==> src/rtl/eth_link_reset_seq.sv <==
// Ethernet MAC link reset sequencer.
// Walks the MAC through csr -> tx -> rx reset release. Each stage waits on
// synchronized status, with a per-stage timeout and a bounded retry budget.
module eth_link_reset_seq #(
    parameter int HOLD_CYCLES    = 16,
    parameter int TIMEOUT_CYCLES = 1000000,
    parameter int MAX_RETRIES    = 7
) (
    input  logic       i_reconfig_clk,
    input  logic       i_reconfig_reset,
    input  logic       i_restart,
    input  logic       i_tx_pll_locked,
    input  logic       i_cdr_lock,
    input  logic       i_ehip_ready,
    input  logic       i_tx_lanes_stable,
    input  logic       i_rx_pcs_ready,
    output logic       o_csr_rst_n,
    output logic       o_tx_rst_n,
    output logic       o_rx_rst_n,
    output logic       o_link_up,
    output logic       o_fail,
    output logic [2:0] o_state,
    output logic [3:0] o_retry_cnt
);

    localparam int TMAX = (TIMEOUT_CYCLES > HOLD_CYCLES) ? TIMEOUT_CYCLES : HOLD_CYCLES;
    localparam int TW   = $clog2(TMAX + 1);

    localparam logic [TW-1:0] HOLD_LAST    = TW'(HOLD_CYCLES - 1);
    localparam logic [TW-1:0] TIMEOUT_LAST = TW'(TIMEOUT_CYCLES - 1);
    localparam logic [TW-1:0] TIMER_TOP    = {TW{1'b1}};
    localparam logic [3:0]    RETRY_LIMIT  = 4'(MAX_RETRIES);

    // Bit positions of the status bundle
    localparam int PLL   = 4;
    localparam int CDR   = 3;
    localparam int EHIP  = 2;
    localparam int LANES = 1;
    localparam int PCS   = 0;

    typedef enum logic [2:0] {
        RESET_ALL = 3'd0,
        WAIT_EHIP = 3'd1,
        WAIT_TX   = 3'd2,
        WAIT_RX   = 3'd3,
        LINK_UP   = 3'd4,
        RX_RETRY  = 3'd5,
        FAIL      = 3'd6
    } state_t;

    logic [4:0] status_raw;
    logic [4:0] sync1_reg;
    logic [4:0] sync2_reg;

    state_t         state_reg, state_next;
    logic [TW-1:0]  timer_reg, timer_next;
    logic [3:0]     retry_reg, retry_next;
    logic           exit_ok;
    logic           in_wait;

    logic csr_rst_n_reg, csr_rst_n_next;
    logic tx_rst_n_reg,  tx_rst_n_next;
    logic rx_rst_n_reg,  rx_rst_n_next;
    logic link_up_reg,   link_up_next;
    logic fail_reg,      fail_next;

    assign status_raw = {i_tx_pll_locked, i_cdr_lock, i_ehip_ready,
                         i_tx_lanes_stable, i_rx_pcs_ready};

    // Two-flop synchronizer per asynchronous status input
    generate
        for (genvar gi = 0; gi < 5; gi++) begin : g_sync
            always_ff @(posedge i_reconfig_clk) begin
                if (i_reconfig_reset) begin
                    sync1_reg[gi] <= 1'b0;
                    sync2_reg[gi] <= 1'b0;
                end else begin
                    sync1_reg[gi] <= status_raw[gi];
                    sync2_reg[gi] <= sync1_reg[gi];
                end
            end
        end
    endgenerate

    // State, timer, retry counter and registered outputs
    always_ff @(posedge i_reconfig_clk) begin
        if (i_reconfig_reset) begin
            state_reg     <= RESET_ALL;
            timer_reg     <= '0;
            retry_reg     <= '0;
            csr_rst_n_reg <= 1'b0;
            tx_rst_n_reg  <= 1'b0;
            rx_rst_n_reg  <= 1'b0;
            link_up_reg   <= 1'b0;
            fail_reg      <= 1'b0;
        end else begin
            state_reg     <= state_next;
            timer_reg     <= timer_next;
            retry_reg     <= retry_next;
            csr_rst_n_reg <= csr_rst_n_next;
            tx_rst_n_reg  <= tx_rst_n_next;
            rx_rst_n_reg  <= rx_rst_n_next;
            link_up_reg   <= link_up_next;
            fail_reg      <= fail_next;
        end
    end

    // Next-state, timer and retry logic; restart beats everything else
    always_comb begin
        state_next = state_reg;
        retry_next = retry_reg;
        exit_ok    = 1'b0;
        in_wait    = 1'b0;

        case (state_reg)
            RESET_ALL: if (timer_reg == HOLD_LAST) state_next = WAIT_EHIP;
            WAIT_EHIP: begin
                in_wait = 1'b1;
                exit_ok = sync2_reg[EHIP] & sync2_reg[PLL];
                if (exit_ok) state_next = WAIT_TX;
            end
            WAIT_TX: begin
                in_wait = 1'b1;
                exit_ok = sync2_reg[LANES] & sync2_reg[CDR];
                if (exit_ok) state_next = WAIT_RX;
            end
            WAIT_RX: begin
                in_wait = 1'b1;
                exit_ok = sync2_reg[PCS];
                if (exit_ok) state_next = LINK_UP;
            end
            LINK_UP: begin
                if (!sync2_reg[PLL])      state_next = RESET_ALL;
                else if (!sync2_reg[PCS]) state_next = RX_RETRY;
            end
            RX_RETRY:  if (timer_reg == HOLD_LAST) state_next = WAIT_TX;
            FAIL:      state_next = FAIL;
            default:   state_next = RESET_ALL;
        endcase

        // Timeout only when the exit condition did not fire this cycle
        if (in_wait && !exit_ok && (timer_reg == TIMEOUT_LAST)) begin
            retry_next = (retry_reg >= RETRY_LIMIT) ? RETRY_LIMIT : retry_reg + 4'd1;
            if (retry_next == RETRY_LIMIT)  state_next = FAIL;
            else if (state_reg == WAIT_RX)  state_next = RX_RETRY;
            else                            state_next = RESET_ALL;
        end

        if (i_restart) begin
            state_next = RESET_ALL;
            retry_next = '0;
        end

        // Timer restarts on every state entry; saturates while parked
        if (i_restart || (state_next != state_reg))
            timer_next = '0;
        else if (timer_reg == TIMER_TOP)
            timer_next = timer_reg;
        else
            timer_next = timer_reg + 1'b1;
    end

    // Output decode from the next state so outputs move with o_state
    always_comb begin
        csr_rst_n_next = 1'b0;
        tx_rst_n_next  = 1'b0;
        rx_rst_n_next  = 1'b0;
        link_up_next   = 1'b0;
        fail_next      = 1'b0;
        case (state_next)
            WAIT_EHIP: csr_rst_n_next = 1'b1;
            WAIT_TX, RX_RETRY: begin
                csr_rst_n_next = 1'b1;
                tx_rst_n_next  = 1'b1;
            end
            WAIT_RX: begin
                csr_rst_n_next = 1'b1;
                tx_rst_n_next  = 1'b1;
                rx_rst_n_next  = 1'b1;
            end
            LINK_UP: begin
                csr_rst_n_next = 1'b1;
                tx_rst_n_next  = 1'b1;
                rx_rst_n_next  = 1'b1;
                link_up_next   = 1'b1;
            end
            FAIL:    fail_next = 1'b1;
            default: ;
        endcase
    end

    assign o_csr_rst_n = csr_rst_n_reg;
    assign o_tx_rst_n  = tx_rst_n_reg;
    assign o_rx_rst_n  = rx_rst_n_reg;
    assign o_link_up   = link_up_reg;
    assign o_fail      = fail_reg;
    assign o_state     = state_reg;
    assign o_retry_cnt = retry_reg;

endmodule

==> config.mk <==
export PLATFORM = asap7
export DESIGN_NAME = eth_link_reset_seq
export DESIGN_NICKNAME = d
export VERILOG_FILES = /design/src/rtl/eth_link_reset_seq.sv
export SDC_FILE = /design/constraint.sdc
export NUM_CORES = 1
export LEC_CHECK = 0
export ABC_AREA = 1
export BUFFER_PORTS_ARGS = -buffer_cell BUFx3_ASAP7_75t_R
export CORE_MARGIN = 2
export CORE_UTILIZATION = 44
export CORNER = WC
export CTS_BUF_LIST = BUFx16f_ASAP7_75t_R
export CTS_CLUSTER_DIAMETER = 20
export DETAILED_ROUTE_END_ITERATION = 8
export GPL_ROUTABILITY_DRIVEN = 0
export SYNTH_ARGS = -nofsm -noshare
export SYNTH_HDL_FRONTEND = slang
export SYNTH_SLANG_ARGS = --single-unit
==> constraint.sdc <==
# times in ps, capacitances in fF
create_clock -name i_reconfig_clk -period 1470 [get_ports i_reconfig_clk]
set_input_delay 367.5 -clock i_reconfig_clk [delete_from_list [all_inputs] [get_ports i_reconfig_clk]]
set_output_delay 367.5 -clock i_reconfig_clk [all_outputs]
set_load 3 [all_outputs]
* Word-level counts from Yosys, hierarchy flattened
Cells that the tools add are included.
** Word-level totals
- Output and inout port bits :: 12
- Register bits after elaboration :: 42
- Word-level logic and storage cells :: 71
- Input bits :: 8
** Cells by class
- Magnitude comparators :: 1
- Mux-type cells :: 20
- Reductions and logical operators :: 11
- $add $sub $neg :: 2
- Eq/ne operators :: 17
- Bitwise operators :: 2
** Operators by type and width (number)
- equality test 20 bit, second input constant :: 2
- 2-to-1 mux 3 bit :: 11
- case mux 3 bit (7 select lines) :: 1
- adder 20 x 1 -> 20 bit, second input constant :: 1
- equality test 20 x 4 -> 1 bit, second input constant :: 1
- equality test 3 bit, second input constant :: 6
- equality test 3 x 2 -> 1 bit, second input constant :: 4
- equality test 3 x 1 -> 1 bit, second input constant :: 2
- 2-to-1 mux 1 bit :: 6
- OR reduction 2 bit :: 3
- OR reduction 5 bit :: 1
- adder 4 x 1 -> 4 bit, second input constant :: 1
- equality test 4 x 3 -> 1 bit, second input constant :: 1
- >= comparator 4 x 3 -> 1 bit, second input constant :: 1
- 2-to-1 mux 4 bit :: 1
- OR reduction 4 bit :: 1
- zero test 3 bit :: 1
- inequality test 3 bit :: 1
- case mux 1 bit (3 select lines) :: 1
- OR reduction 3 bit :: 1
- AND 1 bit :: 2
- logical AND 1 bit :: 2
- zero test 1 bit :: 1
- logical OR 1 bit :: 1

* Depth between registers and ports, before layout
Gate-level depths: netlist of the first run.
- Word-level depth :: 10
- Gate-level depth with buffers :: 14

* Worst setup path before layout of the first run
OpenSTA, ideal clock, no wires.
- Path kind :: input -> register
- Start :: input i_reconfig_reset
- End :: register timer_reg[0]
- Slack :: 807.3 ps
- Path buffers :: 2
- Arrival :: 632.7 ps
- Cell stages on the path :: 7
- Cell sequence :: BUFx2 -> INVx1 -> NAND2x1 -> AOI21x1 -> NAND2x2 -> BUFx12f -> NOR3x2
** Between the ends
- Longest elaborated chain between the ends :: 1
** RTL lines
- from (decl) :: RTL line 10 : input logic i_reconfig_reset,
- OR reduction 2 bit (no line)
- to (signal assigned) :: RTL line 98 : timer_reg <= timer_next;
- to (decl) :: RTL line 56 : logic [TW-1:0] timer_reg, timer_next;
No other way between the ends.
A chain may end at the register's enable or synchronous reset.

* Worst setup path in the final report of the first run
Ends and elaborated chain as after synthesis.

==> results.md, run 1 <==
* Initial DRC count at 51
* Final core occ at between 40% and 50%
* Clk buf depth at 2
* Critical path, cell by cell: BUFx3, INVx1, NAND2x1, AOI21x1, NAND2x2, BUFx2, NOR3x2
* Initial core utilization at between 40% and 50%
* Detailed Place HPWL at between 400 and 500 um
* CTS Sinks at 41
* TritonCTS clock tree: built
* Avg Synthesized Cell Area at around 0.14 um^2
* Crit-path max FO at 11
* Final net count at 336
* Fmax achieved at 1220 MHz
* Share of cells above drive strength 1 at 33.5%
* Total track usage at between 4 and 5%
* Final setup TNS at 0 ps
* R2r setup slk at approximately 700 ps
* Least-Margin Pin Slew at roughly 240 ps
* Antenna Cells at 0
* Max_cap viols at 0
* WP data arrival at roughly 860 ps
* Core Region at slightly below 100 um^2
* Crit-path leading delay family: buffers and inverters
* Placement Setup Slack at 590 ps
* Cts hold-fix bufs at 0
* Global-route wire length before repair at 1040 um
* Vias in the first global route at 2248
* Slew HR at approximately 26%
* Vias/cell at 5.63
* Routed Antenna Nets at 0
* H-tree Lvls at 2
* Setup CP Type: input port to register
* Synthesis-stage register bit count at between 40 and 50
* Status: completed
* Syn_nets at 318
* Post-CTS Setup Inserts at 0
* PnR worst setup slack at 649 ps
* Synth cell types at 33
* FP Rows at 36
* I/O pin count at 20
* Congestion Overflow GR at 0
* Final Skew at 3.54 ps
* Reg clk slew, reported paths at 16 ps
* # port buffers at 18
* Synthesized cell area at 43.7 um^2
* Overall Power at 0.0619 mW
* CTS-repair resized insts at 0
* Unrepaired setup endpoints after global routing: no
* Power density cells at 1300 nW/um^2
* Final period utilization at 55.9%
* Worst setup EP type: register
* Leak at 620 nW
* Sequential fraction of the synthesis area at a little over a quarter
* Syn. warnings at 1
* Worst skew pair latency at about 56 ps
* Final wirelength at 590 um
* Worst vdd ir at 591 uV
* Area Overhead vs Synth at 8.84%
* Pin count of the biggest net entering global routing at 19
* DR vias at ~2.3k
* Largest register FFs at 20
* Die height at approximately 14 um
* Pins Over Slew Limit at 0
* Width of the chip at 14.0 um
* CP max stage cell: BUFx2
* CTS Root Cell: BUFx16f
* Die area at between 150 and 200 um^2
* Post-DR wirelength/cell at 1.48 um
* Residual DRC at 0
* Worst EP required at 1512 ps
* Startpoint Class: input port
* CP bufs+invs at 3
* Max incr delay on CP at 154 ps
* Hold Vio Cnt, Final at 0
* Pre-antenna DRT Iters at 2
* Synth Instances at 310
* Worst hold-check path type: register to register
* Setup violations, final at 0
* Final min period at 821 ps
* Number of clock buffers inserted by TritonCTS at 5
## final timing paths
path                          from             to  cells past startpoint
setup reg to reg        o_state[1]  timer_reg[10]                     12
setup / recovery  i_reconfig_reset   timer_reg[0]                      7
hold / removal        sync1_reg[1]   sync2_reg[1]                      1
hold reg to reg       sync1_reg[1]   sync2_reg[1]                      1
## placed cells by master, fill, tap and decap left out, drive strengths merged
| cell | instances |
|---|---|
| OR3 | 1 |
| DFFHQN | 41 |
| NAND2 | 48 |
| OAI21 | 11 |
| AO22 | 1 |
| AO21 | 7 |
| NOR2 | 56 |
| AOI21 | 9 |
| XNOR2 | 1 |
| TIELO | 1 |
| AND5 | 1 |
| AND2 | 15 |
| AND3 | 10 |
| NOR3 | 24 |
| OA22 | 1 |
| OAI22 | 1 |
| XOR2 | 13 |
| INV | 46 |
| BUF | 27 |
| AND4 | 2 |
| NAND3 | 12 |
## logic make-up after synthesis
group	count (synthesis)	share of synthesized area, %
simple gates	169	50.0
xor+xnor	14	5.14
buf+inv	55	9.65
other cells	1	0.100
compound gates	30	7.71
flops	41	27.4
## area by class of cell
class                           count  area, um^2
Fill cell                         497        48.5
Tie cell                            1      0.0437
Clock inverter                      1      0.0583
Timing Repair Buffer               21        1.79
Sequential cell                    41        12.0
Inverter                           45        2.20
Tap cell                           72        2.10
Multi-Input combinational cell    213        27.5
Clock buffer                        6        1.92
## per-layer routing
layer	wire (um)	GRT usage [%]	up-vias
M2	258	9.20	1201
M7	0	0	-
M1	-	-	973
M6	0	0	0
M4	35	1.35	13
M5	8	0.848	0
M3	286	7.95	64
## Yosys cell counts
cell	instances	area (um^2)
AND2x2	13	1.14
INVx1	37	1.62
AO21x1	7	0.612
BUFx6f	2	0.292
AND5x1	1	0.117
NAND2x1	38	3.32
NAND3x2	4	1.17
AND3x1	9	0.787
INVx4	1	0.0875
OR3x1	1	0.0875
INVx3	2	0.146
NOR2x1	47	4.11
AO22x1	1	0.131
OAI22x1	1	0.146
NOR2x2	9	1.31
OAI21x1	11	1.28
XNOR2x2	1	0.160
TIELOx1	1	0.0437
NOR3x1	4	0.642
AND3x2	1	0.102
INVx6	1	0.117
AND4x1	2	0.204
OA22x2	1	0.146
AOI21x1	9	1.05
DFFHQNx1	41	12.0
BUFx2	2	0.146
NOR3x2	20	5.83
NAND3x1	8	1.28
INVx2	4	0.233
BUFx12f	6	1.57
AND2x4	2	0.292
NAND2x2	10	1.46
XOR2x2	13	2.08
## where the power goes
group / total (mW) / switching [mW] / internal, mW
Combinational: 0.00273 / 0.00146 / 0.000796
Sequential: 0.0269 / 0.000233 / 0.0265
Clock: 0.0323 / 0.0102 / 0.0221
## metrics by stage
step,std cells,hold slack [ps],area [um^2]
2_1_floorplan,310,71.2,43.7
3_3_place_gp,393,71.3,45.6
3_5_place_dp,393,71.6,45.6
4_1_cts,400,71.8,47.5
5_1_grt,400,74.0,47.5
6_report,400,71.1,47.5
No activity file was read; power rests on OpenSTA's default activity.
==> run 2, diff against run 1 <==
--- a/config.mk
+++ b/config.mk
@@ -14,6 +14,7 @@
 export CTS_CLUSTER_DIAMETER = 20
 export DETAILED_ROUTE_END_ITERATION = 8
 export GPL_ROUTABILITY_DRIVEN = 0
+export PLACE_DENSITY = 0.65
 export SYNTH_ARGS = -nofsm -noshare
 export SYNTH_HDL_FRONTEND = slang
 export SYNTH_SLANG_ARGS = --single-unit
==> constraint.sdc (replaced) <==
# times in ps, capacitances in fF
create_clock -name i_reconfig_clk -period 690 [get_ports i_reconfig_clk]
set_input_delay 172.5 -clock i_reconfig_clk [delete_from_list [all_inputs] [get_ports i_reconfig_clk]]
set_output_delay 172.5 -clock i_reconfig_clk [all_outputs]
set_load 3 [all_outputs]
==> run 2 against run 1 <==
  * Clock power is 98% higher
  * Highest routed layer unchanged
  * Sequential share of layout area is 0.22 points lower
  * Sequential power is 110% higher
==> results.md, run 2 (synthesis results as in run 1) <==
* Status: completed
* Area Overhead vs Synth at 9.81%
* H-tree Lvls at 2 (unchanged)
* Least-Margin Pin Slew at 174 ps (-64.1 ps)
* Design Area, Final at 48.0 um^2 (+0.89%)
* Residual DRC at 0 (unchanged)
* Final core occ at 49.9% (+0.44 points)
* Pin count of the biggest net entering global routing at 21 (+2)
* Post-DR wirelength/cell at 1.45 um (-1.5%)
* Startpoint Class: register
* Number of clock buffers inserted by TritonCTS at 5 (unchanged)
* Setup violations, final at 0 (unchanged)
* Worst EP required at 733 ps (-779 ps)
* Fmax achieved at 1640 MHz
* Die height at 14.0 um (unchanged)
* Commonest non-fill, non-tap cell in the layout: NOR2x1
* Share of cells above drive strength 1 at 34.3% (+0.80 points)
* Congestion Overflow GR at 0 (unchanged)
* Worst skew pair latency at 56 ps (about the same)
* Most frequent cells in the layout: NOR2x1 (47), DFFHQNx1 (41), NAND2x1 (38)
* Initial core utilization at 45.5% (unchanged)
* Final Skew at 3.62 ps (+0.0800 ps)
* Worst setup EP type: register
* Worst hold-check path type: register to register
* Power density cells at 2640 nW/um^2 (+100%)
* # port buffers at 18 (unchanged)
* Initial DRC count at 48 (-5.9%)
* CP max stage cell: DFFHQNx1
* FP Rows at 36 (unchanged)
* Detailed Place HPWL at 481 um (+0.75%)
* Antenna Cells at 0 (unchanged)
* Crit-path max FO at 20 (+9)
* Post-CTS Setup Inserts at 0 (unchanged)
* CTS-repair resized insts at 0 (unchanged)
* Max_cap viols at 0 (unchanged)
* Max incr delay on CP at 147 ps (-8 ps)
* Reg clk slew, reported paths at 16 ps (about the same)
* Leak at 627 nW (+1.2%)
* Final setup TNS at 0 ps (unchanged)
* Final min period at slightly above 600 ps
* CTS Root Cell: BUFx16f
* Clk buf depth at 2 (unchanged)
* Die area at 195 um^2 (unchanged)
* CTS Sinks at 41 (unchanged)
* Core Region at 96.1 um^2 (unchanged)
* Final period utilization at 88.5%
* Setup CP Type: register to register
* Worst vdd ir at 1060 uV (+79%)
* Pre-antenna DRT Iters at 3 (+1)
* I/O pin count at 20 (unchanged)
* Final wirelength at 587 um (-0.51%)
* Largest register FFs at 20 (unchanged)
* Critical path, cell by cell: BUFx2, NAND3x2, NOR2x2, NOR2x1, NAND2x1, INVx1, OAI21x1, NOR2x1, OAI21x1, AOI21x1, NAND2x2, BUFx6f, NOR3x2
* Pins Over Slew Limit at 0 (unchanged)
* FILL cells at 505 (+1.6%)
* Overall Power at 0.127 mW (+100%)
* Hold Vio Cnt, Final at 0 (unchanged)
* Global-route wire length before repair at 1030 um (-0.87%)
* Total track usage at 3.96% (-0.045 points)
* Vias in the first global route at 2248 (unchanged)
* Final net count at 339 (+0.89%)
* Routed Antenna Nets at 0 (unchanged)
* Vias/cell at 5.56 (-1.2%)
* DR vias at 2246 (-0.22%)
* WP data arrival at 653 ps (-210 ps)
* TritonCTS clock tree: built
* Unrepaired setup endpoints after global routing: no
* Slew HR at 45.7% (+20 points)
* Cts hold-fix bufs at 0 (unchanged)
* Post-DP Area at 45.9 um^2 (+0.77%)
* Width of the chip at 14.0 um (unchanged)
-- run 2: cell types whose count changed in the layout (fill, tap and decap cells not counted), sizes merged --
cell,delta
BUF,+2
CKINVDC,+1
INV,+1
-- run 2: layout make-up --
| cell class | instances | area (um^2) | area share (%) |
|---|---|---|---|
| Clock buffer | 5 | 1.60 | 3.34 |
| Inverter | 45 | 2.20 | 4.59 |
| Tap cell | 72 | 2.10 | 4.38 |
| Sequential cell | 41 | 12.0 | 24.9 |
| Multi-Input combinational cell | 213 | 27.5 | 57.3 |
| Clock inverter | 3 | 0.452 | 0.942 |
| Timing Repair Buffer | 24 | 2.14 | 4.47 |
| Tie cell | 1 | 0.0437 | 0.0912 |
-- run 2: routing by layer --
| layer | global-route usage (%) | wire (um) | vias up |
|---|---|---|---|
| M7 | 0 | 0 | - |
| M6 | 0 | 0 | 0 |
| M5 | 1.22 | 15 | 0 |
| M4 | 1.17 | 26 | 18 |
| M3 | 7.74 | 286 | 54 |
| M2 | 9.06 | 258 | 1196 |
| M1 | - | - | 978 |
-- run 2: path summary, 6_finish.rpt --
check,from,to,slack (ps),cells after the start
hold reg to reg,sync1_reg[1],sync2_reg[1],71,1
setup / recovery,o_state[1],timer_reg[8],80,13
hold / removal,sync1_reg[1],sync2_reg[1],71,1
setup reg to reg,o_state[1],timer_reg[8],80,13
-- run 2: power breakdown --
group | total, mW | switching [mW] | internal [mW] | leakage (nW)
registers | 0.0571 | 0.000491 | 0.0565 | 106
clock network | 0.0641 | 0.0233 | 0.0407 | 39.0
logic | 0.00541 | 0.00315 | 0.00178 | 482
-- run 2: stage by stage --
stage	hold slack, ps	cells	setup slack, ps
floorplan	71.2	310	205
global placement	71.1	396	100
detailed placement	71.9	396	100
CTS	72.1	404	92.3
global route	73.6	404	61.8
finish	71.4	404	79.6
-- run 2: worst max-delay path, delay by kind of cell, from the launching register on --
family / cells / cell delay (ps)
DFF: 1 / 147
AOI/OAI and AO/OA: 3 / 72
buffers and inverters: 3 / 160
and+or+nand+nor: 7 / 191
==> run 3, diff against run 2 <==
--- a/config.mk
+++ b/config.mk
@@ -14,7 +14,6 @@
 export CTS_CLUSTER_DIAMETER = 20
 export DETAILED_ROUTE_END_ITERATION = 8
 export GPL_ROUTABILITY_DRIVEN = 0
-export PLACE_DENSITY = 0.65
 export SYNTH_ARGS = -nofsm -noshare
 export SYNTH_HDL_FRONTEND = slang
 export SYNTH_SLANG_ARGS = --single-unit
==> constraint.sdc (replaced) <==
# times in ps, capacitances in fF
create_clock -name i_reconfig_clk -period 680 [get_ports i_reconfig_clk]
set_input_delay 170 -clock i_reconfig_clk [delete_from_list [all_inputs] [get_ports i_reconfig_clk]]
set_output_delay 170 -clock i_reconfig_clk [all_outputs]
set_load 3 [all_outputs]
==> run 3 against run 2 <==
  * Routed wire length grew 4.9%
  * Hold slack improved by 0.090 ps
  * Global-route usage up 0.17 points
  * First-iteration DRC count fell by 29%
  * Count of clock-buffer cells in the layout stayed put
==> results.md, run 3 (synthesis results as in run 1) <==
* Post-DR wirelength/cell at 1.52 um (+4.4%)
* Slew HR at 37.9% (-7.7 points)
* Final Skew at 3.26 ps (-0.360 ps)
* Final net count at 341 (+0.59%)
* Placement Setup Slack at 68.4 ps (-32.0 ps)
* Vias/cell at 5.60 (+0.70%)
* Worst skew pair latency at 56 ps (about the same)
* Post-CTS Setup Inserts at 0 (unchanged)
* Worst vdd ir at 1520 uV (+44%)
* Reg clk slew, reported paths at 16 ps (about the same)
* Max_cap viols at 0 (unchanged)
* Core Region at 96.1 um^2 (unchanged)
* Share of cells above drive strength 1 at 34.7% (+0.39 points)
* Width of the chip at 14.0 um (unchanged)
* Initial DRC count at 34 (-29%)
* Routed Antenna Nets at 0 (unchanged)
* Final core occ at 49.8% (-0.12 points)
* Hold Vio Cnt, Final at 0 (unchanged)
* Commonest non-fill, non-tap cell in the layout: NOR2x1
* Switch Pwr at 0.0262 mW (-2.9%)
* Die area at 195 um^2 (unchanged)
* Logic pwr share at 4.4% (about the same)
* Worst EP required at 712 ps (-21 ps)
* Final period utilization at 90.5% (+2.0 points)
* CTS Sinks at 41 (unchanged)
* Sequential share of power at 45.8% (+0.7 points)
* Clock power frac at 49.8% (-0.8 points)
* Initial core utilization at 45.5% (unchanged)
* FP Rows at 36 (unchanged)
* WP data arrival at 647 ps (-6 ps)
* Startpoint Class: register
* Internal Power at 0.0997 mW (+0.75%)
* Vias in the first global route at 2337 (+4.0%)
* # port buffers at 18 (unchanged)
* Seq. cell area at 12.0 um^2 (unchanged)
* Most frequent cells in the layout: NOR2x1 (47), DFFHQNx1 (41), NAND2x1 (38)
* Crit-path max FO at 11 (-45%)
* Pins Over Slew Limit at 0 (unchanged)
* Power density cells at 2640 nW/um^2 (+0.21%)
* Final setup TNS at 0 ps (unchanged)
* Fmax achieved at 1620 MHz (-0.82%)
* I/O pin count at 20 (unchanged)
* Switch share at 20.7% (-0.61 points)
* Clk buf depth at 2 (unchanged)
* Number of clock buffers inserted by TritonCTS at 5 (unchanged)
* Final wirelength at 616 um (+4.9%)
* Global-route wire length before repair at 1070 um (+3.3%)
* FILL cells at 502 (-0.59%)
* Multi-input logic area at 27.5 um^2 (unchanged)
* Cts hold-fix bufs at 0 (unchanged)
* Largest register FFs at 20 (unchanged)
* Least-Margin Pin Slew at 199 ps (+24.8 ps)
* Worst hold-check path type: register to register
* Detailed Place HPWL at 506 um (+5.1%)
* CTS Root Cell: BUFx16f
* Worst setup EP type: register
* H-tree Lvls at 2 (unchanged)
* Unrepaired setup endpoints after global routing: no
* Status: completed
* Antenna Cells at 0 (unchanged)
* Setup CP Type: register to register
* Pre-antenna DRT Iters at 2 (-1)
* Die height at 14.0 um (unchanged)
* DR vias at 2273 (+1.2%)
* CTS-repair resized insts at 0 (unchanged)
* Setup violations, final at 0 (unchanged)
* Congestion Overflow GR at 0 (unchanged)
* Pin count of the biggest net entering global routing at 19 (-9.5%)
* Residual DRC at 0 (unchanged)
* Leak at 629 nW (+0.27%)
* Area Overhead vs Synth at 9.55%
* PnR worst setup slack at 64.5 ps (-15.1 ps)
* TritonCTS clock tree: built
* Total track usage at 4.13% (+0.17 points)
* Final min period at 615 ps (+5.06 ps)
run 3: cell count changes in the layout (fill, tap and decap cells not counted), sizes merged:
cell / previous run / this run
CKINVDC: 1 / 0
INV: 47 / 48
BUF: 29 / 31
run 3: metal layers:
metal	part of all wire, %	vias to the layer above	global-route usage, %	routed length (um)
M3	48	53	7.99	293
M6	0	0	0	0
M2	46	1226	9.87	283
M5	1.6	0	0.869	10
M1	-	981	-	-
M4	4.5	13	1.27	28
M7	0	-	0	0
run 3: stage by stage:
step	total power [mW]	hold slack [ps]	instances	instance area [um^2]
2_1_floorplan	0.0645	71.2	310	43.7
3_3_place_gp	0.0649	70.9	398	46.1
3_5_place_dp	0.0650	71.3	398	46.1
4_1_cts	0.127	71.5	406	47.9
5_1_grt	0.129	73.1	406	47.9
6_report	0.127	71.5	406	47.9
run 3: cell type report:
class,instances,area share [%]
Tie cell,1,0.0914
Clock buffer,5,3.35
Sequential cell,41,25.0
Timing Repair Buffer,26,4.81
Inverter,45,4.60
Multi-Input combinational cell,213,57.4
Clock inverter,3,0.366
Tap cell,72,4.39
run 3: worst paths after layout:
kind | start | endpoint | slack [ps] | depth (start not counted)
setup / recovery | o_state[1] | timer_reg[4] | 65 | 13
hold / removal | sync1_reg[4] | sync2_reg[4] | 71 | 1
setup reg to reg | o_state[1] | timer_reg[4] | 65 | 13
hold reg to reg | sync1_reg[4] | sync2_reg[4] | 71 | 1
run 3: worst max-delay path, stage by stage (launching register included):
cell and delay (ps):
DFFHQNx1 157, NOR2x2 57, NAND2x2 34, INVx2 24, NAND2x1 30, NAND2x1 27
INVx1 21, OAI21x1 19, NOR2x1 34, OAI21x1 23, AOI21x1 28, NAND2x2 29
BUFx5 68, NOR3x2 22
run 3: power groups by stage:
stage / combinational, mW / clock [mW] / sequential (mW)
6_report: 0.00554 / 0.0630 / 0.0580
5_1_grt: 0.00586 / 0.0657 / 0.0579
4_1_cts: 0.00561 / 0.0636 / 0.0580
3_5_place_dp: 0.00560 / 0 / 0.0594
3_3_place_gp: 0.00556 / 0 / 0.0594
2_1_floorplan: 0.00513 / 0 / 0.0593
